**src/rtl/nmea_rmc_time_parser_if.sv**
```systemverilog
// Receiver byte stream in, decoded UTC time out, for nmea_rmc_time_parser.
interface nmea_rmc_time_parser_if;
   logic [7:0] rx_data;
   logic       rx_valid;
   logic [7:0] hour_bcd;
   logic [7:0] min_bcd;
   logic [7:0] sec_bcd;
   logic       fix_ok;
   logic       time_valid;
   logic       sentence_err;

   modport master (
      output rx_data, rx_valid,
      input  hour_bcd, min_bcd, sec_bcd, fix_ok, time_valid, sentence_err
   );

   modport slave (
      input  rx_data, rx_valid,
      output hour_bcd, min_bcd, sec_bcd, fix_ok, time_valid, sentence_err
   );
endinterface

```
**src/rtl/nmea_rmc_time_parser.sv**
```systemverilog
// NMEA "$xxRMC" parser: publishes UTC hhmmss as packed BCD plus the A/V fix flag.
// Define NMEA_CHECKSUM_EN to require and verify the "*hh" checksum before commit.
module nmea_rmc_time_parser #(
   parameter int MAX_LEN = 82
) (
   input logic                   clk,
   input logic                   reset,
   nmea_rmc_time_parser_if.slave bus
);
   localparam logic [7:0] LEN_LIM   = 8'(MAX_LEN);
   localparam logic [7:0] CH_DOLLAR = 8'h24;
   localparam logic [7:0] CH_COMMA  = 8'h2C;
   localparam logic [7:0] CH_CR     = 8'h0D;
   localparam logic [7:0] CH_LF     = 8'h0A;
   localparam logic [7:0] CH_A      = 8'h41;
`ifdef NMEA_CHECKSUM_EN
   localparam logic [7:0] CH_STAR   = 8'h2A;
`endif

   typedef enum logic [3:0] {
      S_IDLE, S_TALKER, S_TYPE, S_TIME, S_FRAC, S_STATUS,
      S_STAT_COMMA, S_SKIP, S_CKSUM, S_COMMIT
   } state_t;

   state_t      state;
   logic        rx_valid_d;
   logic [2:0]  cnt;
   logic [7:0]  len;
   logic [23:0] stage;
   logic        fix_stage;
`ifdef NMEA_CHECKSUM_EN
   logic [7:0]  ck_acc;
   logic [3:0]  ck_hi;
`endif

   logic accept;
   logic past_type;
   logic term;
   logic time_in_range;

   function automatic logic is_digit(input logic [7:0] c);
      return (c >= 8'h30) && (c <= 8'h39);
   endfunction

   function automatic logic [7:0] type_char(input logic [2:0] idx);
      case (idx)
         3'd0:    return 8'h52;
         3'd1:    return 8'h4D;
         3'd2:    return 8'h43;
         default: return CH_COMMA;
      endcase
   endfunction

   function automatic logic two_digit_le(input logic [3:0] tens, input logic [3:0] ones,
                                         input logic [6:0] lim);
      logic [6:0] v;
      v = 7'(tens) * 7'd10 + 7'(ones);
      return v <= lim;
   endfunction

`ifdef NMEA_CHECKSUM_EN
   function automatic logic is_hex(input logic [7:0] c);
      return is_digit(c) || ((c >= 8'h41) && (c <= 8'h46));
   endfunction

   function automatic logic [3:0] hex_val(input logic [7:0] c);
      return is_digit(c) ? c[3:0] : (c[3:0] + 4'd9);
   endfunction
`endif

   // A level-style new_data flag is turned into exactly one accept per byte.
   assign accept        = bus.rx_valid && !rx_valid_d;
   assign past_type     = state inside {S_TIME, S_FRAC, S_STATUS, S_STAT_COMMA, S_SKIP, S_CKSUM};
   assign term          = (bus.rx_data == CH_CR) || (bus.rx_data == CH_LF);
   assign time_in_range = two_digit_le(stage[23:20], stage[19:16], 7'd23) &&
                          two_digit_le(stage[15:12], stage[11:8],  7'd59) &&
                          two_digit_le(stage[7:4],   stage[3:0],   7'd59);

   always_ff @(posedge clk or negedge reset) begin
      if (!reset) begin
         state            <= S_IDLE;
         rx_valid_d       <= 1'b0;
         cnt              <= '0;
         len              <= '0;
         stage            <= '0;
         fix_stage        <= 1'b0;
         bus.hour_bcd     <= 8'h00;
         bus.min_bcd      <= 8'h00;
         bus.sec_bcd      <= 8'h00;
         bus.fix_ok       <= 1'b0;
         bus.time_valid   <= 1'b0;
         bus.sentence_err <= 1'b0;
`ifdef NMEA_CHECKSUM_EN
         ck_acc           <= '0;
         ck_hi            <= '0;
`endif
      end else begin
         rx_valid_d       <= bus.rx_valid;
         bus.time_valid   <= 1'b0;
         bus.sentence_err <= 1'b0;
         if (state == S_IDLE) len <= '0;

         // Range check happens here so all four outputs load together or not at all.
         if (state == S_COMMIT) begin
            if (time_in_range) begin
               bus.hour_bcd   <= stage[23:16];
               bus.min_bcd    <= stage[15:8];
               bus.sec_bcd    <= stage[7:0];
               bus.fix_ok     <= fix_stage;
               bus.time_valid <= 1'b1;
            end else begin
               bus.sentence_err <= 1'b1;
            end
            state <= S_IDLE;
         end else if (accept) begin
            if (bus.rx_data == CH_DOLLAR) begin
               bus.sentence_err <= past_type;
               state            <= S_TALKER;
               cnt              <= '0;
               len              <= 8'd1;
`ifdef NMEA_CHECKSUM_EN
               ck_acc           <= '0;
`endif
            end else if (past_type && (len >= LEN_LIM)) begin
               bus.sentence_err <= 1'b1;
               state            <= S_IDLE;
            end else if (state != S_IDLE) begin
               len <= len + 8'd1;
`ifdef NMEA_CHECKSUM_EN
               if ((state != S_CKSUM) && (bus.rx_data != CH_STAR))
                  ck_acc <= ck_acc ^ bus.rx_data;
`endif
               case (state)
                  S_TALKER: begin
                     if (cnt == 3'd1) begin
                        state <= S_TYPE;
                        cnt   <= '0;
                     end else begin
                        cnt <= cnt + 3'd1;
                     end
                  end
                  // Other sentence types are dropped without an error pulse.
                  S_TYPE: begin
                     if (bus.rx_data != type_char(cnt)) begin
                        state <= S_IDLE;
                     end else if (cnt == 3'd3) begin
                        state <= S_TIME;
                        cnt   <= '0;
                     end else begin
                        cnt <= cnt + 3'd1;
                     end
                  end
                  S_TIME: begin
                     if (is_digit(bus.rx_data)) begin
                        stage <= {stage[19:0], bus.rx_data[3:0]};
                        if (cnt == 3'd5) begin
                           state <= S_FRAC;
                           cnt   <= '0;
                        end else begin
                           cnt <= cnt + 3'd1;
                        end
                     end else begin
                        bus.sentence_err <= 1'b1;
                        state            <= S_IDLE;
                     end
                  end
                  S_FRAC: begin
                     if (bus.rx_data == CH_COMMA) state <= S_STATUS;
                  end
                  S_STATUS: begin
                     fix_stage <= (bus.rx_data == CH_A);
                     state     <= S_STAT_COMMA;
                  end
                  S_STAT_COMMA: begin
                     if (bus.rx_data == CH_COMMA) begin
                        state <= S_SKIP;
                     end else begin
                        bus.sentence_err <= 1'b1;
                        state            <= S_IDLE;
                     end
                  end
                  S_SKIP: begin
`ifdef NMEA_CHECKSUM_EN
                     if (bus.rx_data == CH_STAR) begin
                        state <= S_CKSUM;
                        cnt   <= '0;
                     end else if (term) begin
                        bus.sentence_err <= 1'b1;
                        state            <= S_IDLE;
                     end
`else
                     if (term) state <= S_COMMIT;
`endif
                  end
`ifdef NMEA_CHECKSUM_EN
                  // cnt walks: high nibble, low nibble, then the CR/LF terminator.
                  S_CKSUM: begin
                     if (cnt == 3'd0) begin
                        if (is_hex(bus.rx_data)) begin
                           ck_hi <= hex_val(bus.rx_data);
                           cnt   <= 3'd1;
                        end else begin
                           bus.sentence_err <= 1'b1;
                           state            <= S_IDLE;
                        end
                     end else if (cnt == 3'd1) begin
                        if (is_hex(bus.rx_data) && ({ck_hi, hex_val(bus.rx_data)} == ck_acc)) begin
                           cnt <= 3'd2;
                        end else begin
                           bus.sentence_err <= 1'b1;
                           state            <= S_IDLE;
                        end
                     end else begin
                        if (term) begin
                           state <= S_COMMIT;
                        end else begin
                           bus.sentence_err <= 1'b1;
                           state            <= S_IDLE;
                        end
                     end
                  end
`endif
                  default: state <= S_IDLE;
               endcase
            end
         end
      end
   end
endmodule
```
**src/flat_wrapper.sv**
```systemverilog
// flat-port wrapper written by rule: the top's interface ports become plain ports
module nmea_rmc_time_parser_flat 
#(
   parameter int MAX_LEN = 82
)
  (clk, reset, bus_rx_data, bus_rx_valid, bus_hour_bcd, bus_min_bcd, bus_sec_bcd, bus_fix_ok, bus_time_valid, bus_sentence_err);
  nmea_rmc_time_parser_if bus_i ();
  input logic clk;
  input logic reset;
  input wire logic [$bits(bus_i.rx_data)-1:0] bus_rx_data;
  input wire logic [$bits(bus_i.rx_valid)-1:0] bus_rx_valid;
  output wire logic [$bits(bus_i.hour_bcd)-1:0] bus_hour_bcd;
  output wire logic [$bits(bus_i.min_bcd)-1:0] bus_min_bcd;
  output wire logic [$bits(bus_i.sec_bcd)-1:0] bus_sec_bcd;
  output wire logic [$bits(bus_i.fix_ok)-1:0] bus_fix_ok;
  output wire logic [$bits(bus_i.time_valid)-1:0] bus_time_valid;
  output wire logic [$bits(bus_i.sentence_err)-1:0] bus_sentence_err;
  assign bus_i.rx_data = bus_rx_data;
  assign bus_i.rx_valid = bus_rx_valid;
  assign bus_hour_bcd = bus_i.hour_bcd;
  assign bus_min_bcd = bus_i.min_bcd;
  assign bus_sec_bcd = bus_i.sec_bcd;
  assign bus_fix_ok = bus_i.fix_ok;
  assign bus_time_valid = bus_i.time_valid;
  assign bus_sentence_err = bus_i.sentence_err;
  nmea_rmc_time_parser #(.MAX_LEN(MAX_LEN)) u_core (.clk(clk), .reset(reset), .bus(bus_i));
endmodule
```
**config.mk**
```make
export PLATFORM = asap7
export DESIGN_NAME = nmea_rmc_time_parser_flat
export DESIGN_NICKNAME = d
export VERILOG_FILES = /design/src/rtl/nmea_rmc_time_parser_if.sv /design/src/rtl/nmea_rmc_time_parser.sv /design/src/flat_wrapper.sv
export SDC_FILE = /design/constraint.sdc
export NUM_CORES = 1
export LEC_CHECK = 0
export CELL_PAD_IN_SITES_DETAIL_PLACEMENT = 1
export CELL_PAD_IN_SITES_GLOBAL_PLACEMENT = 1
export CORE_ASPECT_RATIO = 0.75
export CORE_MARGIN = 1
export CORE_UTILIZATION = 40
export CORNER = BC
export CTS_BUF_LIST = BUFx4_ASAP7_75t_R BUFx8_ASAP7_75t_R
export DETAILED_ROUTE_END_ITERATION = 8
export DONT_BUFFER_PORTS = 1
export PLACE_DENSITY_LB_ADDON = 0.1
export SLEW_MARGIN = 20
export SYNTH_ARGS = -nofsm -noshare
export SYNTH_HDL_FRONTEND = slang
export SYNTH_SLANG_ARGS = --single-unit
```
**constraint.sdc**
```tcl
# times in ps, capacitances in fF
create_clock -name clk -period 330 [get_ports clk]
set_input_delay 33 -clock clk [delete_from_list [all_inputs] [get_ports clk]]
set_output_delay 33 -clock clk [all_outputs]
set_load 5 [all_outputs]
```
==> results.md, run 1 <==
- The post-route antenna net violation count is 0.
- The die covers 208 sq um.
- The fmax is 3140 MHz.
- Synthesis produced 451 cells.
- Headroom to the max-slew limit came out at 0.692.
- The cell with the largest stage delay on the worst path is FAx1_ASAP7_75t_R.
- The die is ~13 microns tall.
- Of the synthesized area, sequential elements account for 0.418.
- The dominant synthesized flop cell is DFFASRHQNx1_ASAP7_75t_R.
- In the post-synthesis netlist, the biggest area contributors are DFFASRHQNx1_ASAP7_75t_R (42%), OA21x2_ASAP7_75t_R (7.9%), NAND2x1_ASAP7_75t_R (7.4%), INVx1_ASAP7_75t_R (4.3%), AO21x1_ASAP7_75t_R (4.0%).
- The final-report hold violation count came to 0.
- The netlist uses 42 different library cells.
- The core region is around 150 sq um.
- The total setup violations reported at the end of the flow is 0.
- The data arrival time of the worst path is 353 ps.
- The maximum single-stage delay on the critical path is about 60 ps.
- The setup clock skew after layout is 2.61 ps.
- The half-perimeter wire length of the detailed placement result is roughly 980 microns.
- Dividing the final minimum period by the clock period gives 0.964.
- After detailed routing, the number of vias per cell comes to 7.00.
- Of the post-synthesis cell area, the dominant cell type holds 0.418.
- The time the final worst path needs with I/O delays and setup is 318 ps.
- 38 I/O pins were placed.
- The flow ran to the end, and the final reports show no timing, DRC or antenna violations.
- The first detailed-routing pass took 4 iterations.
- 0 antenna diodes ended up in the layout.
- The final routed wirelength across all metal layers is 1350 microns.
- The critical path buffer and inverter count is 3.
- The critical path start-end classification is flip-flop to flip-flop.
- The final-report max-slew violation count is 0.
- The clock sink total is 68.
- The utilization after layout is 0.462.
- The worst setup path endpoint is u_core.bus.hour_bcd[5]$_DFFE_PN0P_.
- The remaining routing DRC violations is 0.
- The cell that appears most often on the critical path is OA21x2_ASAP7_75t_R.
- The congestion estimate from routability-driven global placement came to 0.567.
- The synthesis-stage register bit count is 68.
- Hold is met by 1.55 ps.
- The required time of the critical path is 364 ps.
- The total power divided by cell area is 6420 nW/um^2.
- Clock-pin slew was measured on the worst setup and hold paths at 17 ps.
- The critical path crosses 11 cells after its start point.
- The combined area of all synthesized cells is between 60 and 70 sq um.
- For this run, asynchronously set or reset flops after synthesis account for 1.00.
- Along the worst hold path, the cell count comes to 3.
- The clock tree from TritonCTS is built.
- The multi-input combinational cells in the finished layout cover a total of 30.3 sq um.
- After detailed routing, the M3 layer carries just under 600 microns of wire.
- The leakage power summed over all cells is 41.6 nW.
- Clock tree synthesis selected as its root buffer the cell BUFx4_ASAP7_75t_R.
- The critical path goes through INVx1 -> FAx1 -> OA21x2 -> AO21x1 -> AO221x1 -> AND4x1 -> AND3x2 -> NAND2x2 -> INVx4 -> BUFx6f -> OA21x2.
- The synthesis warning total is 1.
- The total CTS buffers is 9.
- The area growth from synthesis to final layout is 12.7%.
- The flip-flop and latch area is 25.8 sq um.
- Entering global routing, the biggest net connects 69 pins.
- The tightest min-delay check is of the primary input to flip-flop type.
- The via count is 4,379.
- The fraction of layout cells with a size suffix above 1 is 0.296.
- The area of all placed cells without fillers is about 70 sq um.
- In the final routing, the length of wire on M2 measures 629 microns.
- The net count of the finished layout is about 560.
- The clock latency reported for the late side of the worst-skew pair is 47 ps.
- Global routing finished with a remaining overflow of 0.
- By instance count, the leading cell after synthesis is DFFASRHQNx1_ASAP7_75t_R.
- The mean cell area of the mapped netlist is 0.137 sq um.
- The startpoint of the worst register-to-register path is u_core.stage[10]$_DFFE_PN0P_.
- The commonest cells after synthesis are DFFASRHQNx1_ASAP7_75t_R (68), INVx1_ASAP7_75t_R (60), NAND2x1_ASAP7_75t_R (52).
- The dominant delay contributor by cell family on the critical path is compound AO/OA/AOI/OAI gates.
- The row count is 39.
- The largest buffer count on any clock path is 2.
- The average routed wire per standard cell is 2.15 microns.
- The first global-routing pass estimated 2170 microns of wire.
- Along the worst path, the maximum fanout reaches 15.
- The worst setup path is launched from a flip-flop.
- The filler cell count is 1,015.
- For this run, the total global-route usage over all layers was measured as 0.0818.
- The actual transition at the worst max-transition pin is 98.6 ps.
- The routed design uses 113 microns of M4 wire.
- After detailed placement, the total cell area comes to about 66 sq um.
- The end of the worst register-to-register path is u_core.bus.hour_bcd[5]$_DFFE_PN0P_.
- For the worst flop-to-flop path, the logic depth is 11.
- The number of global-route vias before repair is 4,154.
- The worst path meets setup with 11.8 ps of slack.
- OpenSTA, run right after detailed placement, puts the worst setup slack at approximately 11 ps.
- The worst setup path is captured at a flip-flop.
- The count of buffers from port buffering is 0.
- The cell type with the highest aggregate area in the netlist is DFFASRHQNx1_ASAP7_75t_R.
- Setup repair after global routing left no endpoint under its margin.
- In this run, the number of DRC markers left after iteration 0 of detailed routing was 161.
- The highest ir drop seen on vdd is 1.78 mV.
- The flop-to-flop setup slack is approximately 12 ps.
- The initial utilization of the core area, before any placement, comes to 0.410.
- The tool flagged a number of max-cap violations equal to 0.
- The timing startpoint of the critical path is u_core.stage[10]$_DFFE_PN0P_.
- The die is 16.3 microns wide.
- Setup total negative slack on the finished layout was measured at 0 ps.
- The number of H-tree branching levels is 3.
## registers in the layout (all words and copies together), names as in the netlist
name / flops
u_core.bus.min_bcd: 8
u_core.rx_valid_d: 1
u_core.cnt: 3
u_core.state: 4
u_core.fix_stage: 1
u_core.bus.sec_bcd: 8
u_core.stage: 24
u_core.len: 8
u_core.bus.sentence_err: 1
u_core.bus.fix_ok: 1
u_core.bus.time_valid: 1
u_core.bus.hour_bcd: 8
## metrics by stage
stage	instances	power [mW]
floorplan	518	0.219
global placement	591	0.219
detailed placement	591	0.219
CTS	618	0.447
global route	626	0.463
finish	626	0.447
## report_power, final
| part | internal (mW) | switching (mW) |
|---|---|---|
| clock | 0.104 | 0.116 |
| combinational | 0.0109 | 0.0218 |
| sequential | 0.192 | 0.00171 |
## kinds of logic (layout without fill, tap and decap cells)
group	count (synthesis)	in the layout	share of synthesized area
DFF	68	68	0.418
xor gates and xnor gates	4	4	0.0104
adders and majority gates	8	8	0.0206
AOI/OAI and AO/OA	120	120	0.212
buffers and inverters	87	117	0.0912
other	1	68	0.000709
and+or+nand+nor	163	163	0.248
## cell usage in the layout (no fill, tap or decap), drive strengths merged, types with 3 or more instances in the layout
master / count
OAI21: 11
OA211: 5
NOR2: 18
OR2: 11
AND5: 6
OR3: 17
OR4: 10
AND2: 18
OR5: 4
BUF: 51
AND4: 12
MAJ: 5
FA: 3
AO32: 3
TIEHI: 68
XNOR2: 3
NAND2: 54
INV: 66
DFFASRHQN: 68
AO21: 29
AND3: 11
AO31: 3
OA21: 48
AOI21: 14
## worst min-delay path by stage
stage,from,endpoint,slack [ps]
global route,bus_rx_valid,u_core.bus.sentence_err$_DFF_PN0_,0.2
global placement,reset,u_core.bus.hour_bcd[4]$_DFFE_PN0P_,17
floorplan,reset,u_core.bus.fix_ok$_DFFE_PN0P_,16
CTS,bus_rx_valid,u_core.bus.sentence_err$_DFF_PN0_,0.1
detailed placement,reset,u_core.bus.hour_bcd[3]$_DFFE_PN0P_,20
finish,bus_rx_valid,u_core.bus.sentence_err$_DFF_PN0_,2
## what timing repair did
action                                  in CTS  in global routing
gates resized for setup                      0                  2
endpoints found under the setup margin       0                 20
hold buffers                                11                  2
hold endpoints to repair                    73                  9
setup buffers                                0                  4
## routing by layer
layer  global-route usage  part of all wire  up-vias
M6                      0                 0        0
M4                 0.0274             0.084       29
M3                  0.140              0.43      190
M5                 0.0170             0.016        0
M7                      0                 0        -
M2                  0.221              0.47     2528
M1                      -                 -     1632
## tightest hold or removal path: stages
cell                 delay [ps]
NAND2x1_ASAP7_75t_R           8
OR3x1_ASAP7_75t_R            13
OAI21x1_ASAP7_75t_R           6
## layout make-up
class / instances / area share
multi-input cells: 295 / 0.435
flip-flops and latches: 68 / 0.371
repair buffers: 39 / 0.0547
tie cells: 68 / 0.0428
inverters: 62 / 0.0403
well taps: 78 / 0.0327
clock buffers: 12 / 0.0197
clock inverters: 4 / 0.00398
(Power assumes the default switching activity.)
==> run 2, diff against run 1 <==
CELL_PAD_IN_SITES_GLOBAL_PLACEMENT = 2   (was 1)
CORE_MARGIN = default   (was 1)
==> results.md, run 2 (synthesized netlist as in run 1, its figures left out) <==
- The final routed wirelength across all metal layers is 1320 microns (was 1350 microns).
- The total power consumption of the routed design is 0.434 mW (was 0.447 mW).
- The boundary pin count is 38 (unchanged).
- The data arrival time of the worst path came to 352 ps (was 353 ps).
- The area of the placeable core was 151 sq um (unchanged).
- The total routed wire length on the M2 layer is 620 microns (was 629 microns).
- The clock power share is 0.479 (was 0.494).
- The half-perimeter wire length of the detailed placement result is 968 microns (was 984 microns).
- The number of H-tree branching levels is 3 (unchanged).
- The total setup violations reported at the end of the flow was 0 (unchanged).
- The standard cell area after detailed placement came to 65.9 sq um (about the same).
- The startpoint type of the worst setup path is a flip-flop (unchanged).
- The worst setup slack after layout was 12.3 ps (was 11.8 ps).
- The number of global-route vias before repair came to 4,056 (was 4,154).
- The clock sink total is 68 (unchanged).
- The share of the clock period used by the worst path is 0.963 (was 0.964).
- The most heavily used metal layer in global routing is M2 (unchanged).
- The utilization after layout is 0.459 (was 0.462).
- The largest net degree at the start of global routing is 69 (unchanged).
- The critical path start-end classification is flip-flop to flip-flop (unchanged).
- The clock latency reported for the late side of the worst-skew pair is 48 ps (was 47 ps).
- The filler cell count is 1,007 (was 1,015).
- The worst slew slack as a fraction of its limit was 0.709 (was 0.692).
- The leakage power summed over all cells was 41.0 nW (was 41.6 nW).
- The global-route track usage on M3 is 0.139 (was 0.140).
- The initial standard-cell utilization of the core is 0.410 (unchanged).
- The CTS root buffer was BUFx4_ASAP7_75t_R (unchanged).
- The remaining routing DRC violations is 0 (unchanged).
- The setup slack after placement came to 11.2 ps (about the same).
- The count of buffers from port buffering was 0 (unchanged).
- The weighted congestion at the end of routability-driven global placement is 0.535 (was 0.567).
- The fraction of layout cells with a size suffix above 1 is 0.293 (was 0.296).
- The net switching power is 0.153 mW (was 0.140 mW).
- Run status: finished, final reports clean (unchanged).
- The combinational fraction of design power was 0.076 (was 0.073).
- The fmax is 3150 MHz (was 3140 MHz).
- The library cell appearing most often on the critical path is MAJx2_ASAP7_75t_R (was OA21x2_ASAP7_75t_R).
- The time the final worst path needs with I/O delays and setup was 318 ps (about the same).
- The area of all placed cells without fillers came to 69.2 sq um (was 69.5 sq um).
- The final-report max-slew violation count came to 0 (unchanged).
- The global routing usage on M2 is 0.210 (was 0.221).
- The worst min-delay path class is primary input to flip-flop (unchanged).
- The overall global routing resource usage is 0.0797 (was 0.0818).
- The antenna diode count is 0 (unchanged).
- The number of flip-flops in the largest register is 24 (unchanged).
- Setup repair after global routing missed its margin: no (unchanged).
- The critical path buffer and inverter count was 3 (unchanged).
- The final layout net count is 556 (was 557).
- The maximum single-stage delay on the critical path is 50 ps (was 58 ps).
- The number of gates resized after CTS is 0 (unchanged).
- The first-pass GRT wire length is 2090 microns (was 2170 microns).
- The clock-pin slew on the worst setup and hold paths is 19 ps (was 17 ps).
- The clock tree from TritonCTS was built (unchanged).
- Critical Path, Cell by Cell: OR2x2 -> MAJx2 -> FAx1 -> INVx1 -> MAJx2 -> OA222x2 -> AND4x1 -> AND3x2 -> NAND2x2 -> INVx3 -> BUFx3 -> NAND2x1 -> OA21x2 (was INVx1 -> FAx1 -> OA21x2 -> AO21x1 -> AO221x1 -> AND4x1 -> AND3x2 -> NAND2x2 -> INVx4 -> BUFx6f -> OA21x2).
- The detailed-router iteration count before antenna repair is 3 (was 4).
- The largest register by flop count is u_core.stage (unchanged).
- The area growth from synthesis to final layout was 12.1% (was 12.7%).
- The type of destination of the critical path is a flip-flop (unchanged).
- The largest buffer count on any clock path is 2 (unchanged).
- The chip width is 16.3 microns (unchanged).
- The M4 capacity usage during global routing is 0.0287 (was 0.0274).
- The max-capacitance violation count came to 0 (unchanged).
- The row count is 39 (unchanged).
- The switching share of power is 0.352 (was 0.313).
- The required time of the critical path is 364 ps (about the same).
- The top fanout value on the critical path is 14 (was 15).
- The dominant delay contributor by cell family on the critical path was adder cells (was compound AO/OA/AOI/OAI gates).
- The M3 layer wire length in the routed design is 577 microns (was 583 microns).
- The final-report hold violation count is 0 (unchanged).
- The remaining global-route overflow is 0 (unchanged).
- The via count is 4,334 (was 4,379).
- The total power divided by cell area came to 6260 nW/um^2 (was 6420 nW/um^2).
- The first-iteration detailed-routing DRC count is 75 (was 161).
- The setup clock skew after layout is 3.60 ps (was 2.61 ps).
- The post-route antenna net violation count is 0 (unchanged).
- The cell with the largest stage delay on the worst path is DFFASRHQNx1_ASAP7_75t_R (was FAx1_ASAP7_75t_R).
- The total CTS buffers is 9 (unchanged).
- The average routed wire per standard cell is 2.11 microns (was 2.15 microns).
- The actual transition at the worst max-transition pin is 93.2 ps (was 98.6 ps).
- The internal cell power is 0.281 mW (was 0.307 mW).
- The highest ir drop seen on vdd is 2.40 mV (was 1.78 mV).
- The ratio of routed vias to standard cells is 6.93 (was 7.00).
- The die area was 208 sq um (unchanged).
- Highest-count cells in the layout ignoring fill and taps: DFFASRHQNx1_ASAP7_75t_R (68), TIEHIx1_ASAP7_75t_R (68), INVx1_ASAP7_75t_R (60) (was DFFASRHQNx1_ASAP7_75t_R (68), TIEHIx1_ASAP7_75t_R (68), INVx1_ASAP7_75t_R (59)).
- The vertical extent of the die is 12.8 microns (unchanged).
- The M4 routed wirelength is 97 microns (was 113 microns).
- The setup TNS is 0 ps (unchanged).
- The share of power burned in registers is 0.445 (was 0.433).
==> run 2: cell types whose count changed in the layout (fill, tap and decap cells not counted), moves of 2 or more <==
cell	change
INVx3_ASAP7_75t_R	+3
INVx2_ASAP7_75t_R	-3
INVx5_ASAP7_75t_R	+2
BUFx2_ASAP7_75t_R	+2
BUFx3_ASAP7_75t_R	-2
BUFx8_ASAP7_75t_R	-2
==> run 2: worst paths after layout <==
check / start / endpoint / slack [ps] / cells after the start
min reg2reg: u_core.bus.hour_bcd[7]$_DFFE_PN0P_ / u_core.bus.hour_bcd[7]$_DFFE_PN0P_ / 43 / 1
max reg2reg: u_core.stage[20]$_DFFE_PN0P_ / u_core.bus.sec_bcd[5]$_DFFE_PN0P_ / 12 / 13
max: u_core.stage[20]$_DFFE_PN0P_ / u_core.bus.sec_bcd[5]$_DFFE_PN0P_ / 12 / 13
max in group asynchronous: reset / u_core.len[7]$_DFF_PN0_ / 268 / 4
min in group asynchronous: reset / u_core.stage[2]$_DFFE_PN0P_ / 11 / 3
min: bus_rx_data[7] / u_core.fix_stage$_DFFE_PN0P_ / 5 / 3
==> run 2: worst register-to-register path, stage delays in order, from the launching register on <==
cell,delay [ps]
DFFASRHQNx1_ASAP7_75t_R,50
OR2x2_ASAP7_75t_R,22
MAJx2_ASAP7_75t_R,21
FAx1_ASAP7_75t_R,28
INVx1_ASAP7_75t_R,28
MAJx2_ASAP7_75t_R,29
OA222x2_ASAP7_75t_R,22
AND4x1_ASAP7_75t_R,12
AND3x2_ASAP7_75t_R,16
NAND2x2_ASAP7_75t_R,13
INVx3_ASAP7_75t_R,9
BUFx3_ASAP7_75t_R,24
NAND2x1_ASAP7_75t_R,16
OA21x2_ASAP7_75t_R,16
==> run 2: per-layer routing <==
metal  part of all wire  up-vias
M1                    -     1630
M2                 0.47     2502
M3                 0.44      181
M4                0.074       21
M5                0.016        0
M6                    0        0
M7                    0        -
==> run 2: cell type report <==
class / count / area, sq um / share of cell area
multi-input combinational: 295 / 30.3 / 0.437
sequential: 68 / 25.8 / 0.372
timing repair buffer: 38 / 3.63 / 0.0525
tie: 68 / 2.97 / 0.0430
inverter: 62 / 2.77 / 0.0400
tap: 78 / 2.27 / 0.0329
clock buffer: 9 / 0.919 / 0.0133
clock inverter: 7 / 0.598 / 0.00864
==> run 2: repair_timing <==
action | CTS | global route
setup buffers | 0 | 1
hold endpoints to repair | 73 | 12
setup endpoints to repair | 0 | 15
hold buffers | 11 | 4
==> run 2: stage by stage <==
stage               hold WS (ps)  std cells
global placement            22.0        591
global route                1.84        625
floorplan                   16.1        518
detailed placement          20.6        591
CTS                         1.03        618
finish                      5.48        625
==> run 2: power by group through the flow <==
stage               registers [mW]  clock network, mW  logic, mW
floorplan                    0.198                  0     0.0219
global placement             0.199                  0     0.0199
detailed placement           0.199                  0     0.0201
CTS                          0.193              0.211     0.0285
global route                 0.193              0.221     0.0352
finish                       0.193              0.208     0.0330
==> run 3, diff against run 2 <==
CORE_UTILIZATION = 44   (was 40)
==> results.md, run 3 (synthesized netlist as in run 1, its figures left out) <==
- The time the final worst path needs with I/O delays and setup was 317 ps (was 318 ps).
- The CTS root buffer is BUFx4_ASAP7_75t_R (unchanged).
- The count of buffers from port buffering is 0 (unchanged).
- The fraction of layout cells with a size suffix above 1 was 0.287 (was 0.293).
- The half-perimeter wire length of the detailed placement result is 947 microns (was 968 microns).
- The setup clock skew after layout is 3.19 ps (was 3.60 ps).
- The antenna diode count is 0 (unchanged).
- The final layout net count was 552 (was 556).
- The flip-flop and latch area is 25.8 sq um (unchanged).
- The row count was 37 (was 39).
- The share of the clock period used by the worst path is 0.961 (was 0.963).
- The number of global-route vias before repair is 4,034 (was 4,056).
- The final routed wirelength across all metal layers came to 1280 microns (was 1320 microns).
- The final-report hold violation count was 0 (unchanged).
- The via count is 4,360 (was 4,334).
- The number of H-tree branching levels was 3 (unchanged).
- The maximum single-stage delay on the critical path was 53 ps (was 50 ps).
- The post-route antenna net violation count came to 0 (unchanged).
- The clock-pin slew on the worst setup and hold paths is 18 ps (was 19 ps).
- The utilization after layout is 0.503 (was 0.459).
- The detailed-router iteration count before antenna repair is 2 (was 3).
- The top fanout value on the critical path is 27 (was 14).
- The first-pass GRT wire length is 2070 microns (was 2090 microns).
- The setup TNS is 0 ps (unchanged).
- The net switching power was 0.144 mW (was 0.153 mW).
- The switching share of power is 0.344 (was 0.352).
- The total power divided by cell area is 6130 nW/um^2 (was 6260 nW/um^2).
- The number of flip-flops in the largest register is 24 (unchanged).
- The total power consumption of the routed design is 0.419 mW (was 0.434 mW).
- Highest-count cells in the layout ignoring fill and taps: DFFASRHQNx1_ASAP7_75t_R (68), TIEHIx1_ASAP7_75t_R (68), INVx1_ASAP7_75t_R (60) (unchanged).
- The weighted congestion at the end of routability-driven global placement was 0.561 (was 0.535).
- The fmax is 3150 MHz (about the same).
- The startpoint type of the worst setup path is a flip-flop (unchanged).
- The largest net degree at the start of global routing is 69 (unchanged).
- The library cell appearing most often on the critical path is MAJx2_ASAP7_75t_R (unchanged).
- The area of the placeable core was 136 sq um (was 151 sq um).
- The remaining routing DRC violations is 0 (unchanged).
- The worst slew slack as a fraction of its limit came to 0.0484 (was 0.709).
- The die area is 192 sq um (was 208 sq um).
- The boundary pin count is 38 (unchanged).
- The largest register by flop count was u_core.stage (unchanged).
- The remaining global-route overflow is 0 (unchanged).
- Critical Path, Cell by Cell: OR2x2 -> MAJx2 -> FAx1 -> INVx1 -> MAJx2 -> OA222x2 -> AND4x1 -> AND3x2 -> NAND2x2 -> INVx3 -> BUFx12f -> NAND2x1 -> OA21x2 (was OR2x2 -> MAJx2 -> FAx1 -> INVx1 -> MAJx2 -> OA222x2 -> AND4x1 -> AND3x2 -> NAND2x2 -> INVx3 -> BUFx3 -> NAND2x1 -> OA21x2).
- The share of power burned in registers is 0.461 (was 0.445).
- Setup repair after global routing missed its margin: no (unchanged).
- The critical path start-end classification is flip-flop to flip-flop (unchanged).
- The chip width is 15.7 microns (was 16.3 microns).
- The final cell count without fillers is 617 (was 625).
- The highest ir drop seen on vdd came to 1.64 mV (was 2.40 mV).
- The number of placed instances, taps included is 589 (was 591).
- The required time of the critical path is 364 ps (about the same).
- The combinational fraction of design power is 0.068 (was 0.076).
- The area growth from synthesis to final layout is 10.9% (was 12.1%).
- The clock sink total was 68 (unchanged).
- The worst min-delay path class was primary input to flip-flop (unchanged).
- The cell with the largest stage delay on the worst path is DFFASRHQNx1_ASAP7_75t_R (unchanged).
- The vertical extent of the die is 12.3 microns (was 12.8 microns).
- The first-iteration detailed-routing DRC count is 107 (was 75).
- The total CTS buffers was 9 (unchanged).
- The combined area of the multi-input logic cells is 30.3 sq um (unchanged).
- The overall global routing resource usage was 0.0847 (was 0.0797).
- The data arrival time of the worst path is 351 ps (was 352 ps).
- The ratio of routed vias to standard cells was 7.07 (was 6.93).
- The filler cell count came to 961 (was 1,007).
- The clock tree from TritonCTS is built (unchanged).
- The clock power share was 0.470 (was 0.479).
- Run status: finished, final reports clean (unchanged).
- The leakage power summed over all cells is 40.7 nW (was 41.0 nW).
- The max-capacitance violation count is 0 (unchanged).
- The clock latency reported for the late side of the worst-skew pair is 48 ps (about the same).
- The internal cell power is 0.275 mW (was 0.281 mW).
- The area of all placed cells without fillers is 68.4 sq um (was 69.2 sq um).
- The total setup violations reported at the end of the flow is 0 (unchanged).
- The M4 routed wirelength is 115 microns (was 97 microns).
- The final-report max-slew violation count is 0 (unchanged).
- The standard cell area after detailed placement is 66.0 sq um (was 65.9 sq um).
- The total routed wire length on the M2 layer is 565 microns (was 620 microns).
- The average routed wire per standard cell is 2.07 microns (was 2.11 microns).
- The M3 layer wire length in the routed design came to 578 microns (was 577 microns).
- The initial standard-cell utilization of the core is 0.454 (was 0.410).
- The type of destination of the critical path is a flip-flop (unchanged).
- The actual transition at the worst max-transition pin is 304 ps (was 93.2 ps).
- The largest buffer count on any clock path was 2 (unchanged).
run 3: cell count changes in the layout (fill, tap and decap cells not counted):
cell / previous run / this run
BUFx12f_ASAP7_75t_R: 0 / 1
BUFx3_ASAP7_75t_R: 20 / 21
INVx5_ASAP7_75t_R: 2 / 0
INVx2_ASAP7_75t_R: 0 / 2
BUFx16f_ASAP7_75t_R: 2 / 0
BUFx2_ASAP7_75t_R: 15 / 11
run 3: worst paths after layout:
path / start / cells past startpoint / slack (ps) / endpoint
max: u_core.stage[20]$_DFFE_PN0P_ / 13 / 13 / u_core.bus.min_bcd[0]$_DFFE_PN0P_
min: bus_rx_valid / 3 / 3 / u_core.bus.sentence_err$_DFF_PN0_
max reg2reg: u_core.stage[20]$_DFFE_PN0P_ / 13 / 13 / u_core.bus.min_bcd[0]$_DFFE_PN0P_
min reg2reg: u_core.bus.hour_bcd[7]$_DFFE_PN0P_ / 1 / 42 / u_core.bus.hour_bcd[7]$_DFFE_PN0P_
max in group asynchronous: reset / 1 / 234 / u_core.rx_valid_d$_DFF_PN0_
min in group asynchronous: reset / 1 / 6 / u_core.bus.sec_bcd[2]$_DFFE_PN0P_
run 3: layer usage:
layer / track usage / part of all wire / up-vias
M4: 0.0301 / 0.090 / 24
M5: 0.0158 / 0.014 / 0
M2: 0.217 / 0.44 / 2510
M7: 0 / 0 / -
M6: 0 / 0 / 0
M3: 0.154 / 0.45 / 204
M1: - / - / 1622
run 3: power by group through the flow:
stage / sequential (mW) / combinational (mW) / clock (mW)
3_3_place_gp: 0.199 / 0.0199 / 0
3_5_place_dp: 0.199 / 0.0201 / 0
4_1_cts: 0.193 / 0.0283 / 0.201
2_1_floorplan: 0.198 / 0.0219 / 0
5_1_grt: 0.193 / 0.0308 / 0.209
6_report: 0.193 / 0.0286 / 0.197
run 3: stage by stage:
step	setup WS [ps]	hold WS, ps
global placement	16.3	19.3
CTS	4.54	0.476
global route	2.53	0.0603
floorplan	21.8	16.1
detailed placement	7.14	17.2
finish	12.8	3.13
run 3: layout make-up:
type | count | area share
tie cells | 68 | 0.0435
inverters | 62 | 0.0405
clock inverters | 7 | 0.00746
well taps | 74 | 0.0315
multi-input cells | 295 | 0.442
clock buffers | 9 | 0.0134
flip-flops and latches | 68 | 0.377
repair buffers | 34 | 0.0445
run 3: what timing repair did:
action | in CTS | in global routing
hold buffers | 11 | 0
setup buffers | 0 | 1
hold endpoints to repair | 73 | 0
setup endpoints to repair | 0 | 15
resized for setup | 0 | 2
run 3: worst max-delay path, delay by kind of cell, from the launching register on:
| kind | cells | cell delay, ps |
|---|---|---|
| AND/OR/NAND/NOR | 5 | 74 |
| buffers and inverters | 3 | 57 |
| adder cells (fa/ha/maj) | 3 | 71 |
| AO/OA/AOI/OAI | 2 | 40 |
| flip-flops | 1 | 53 |
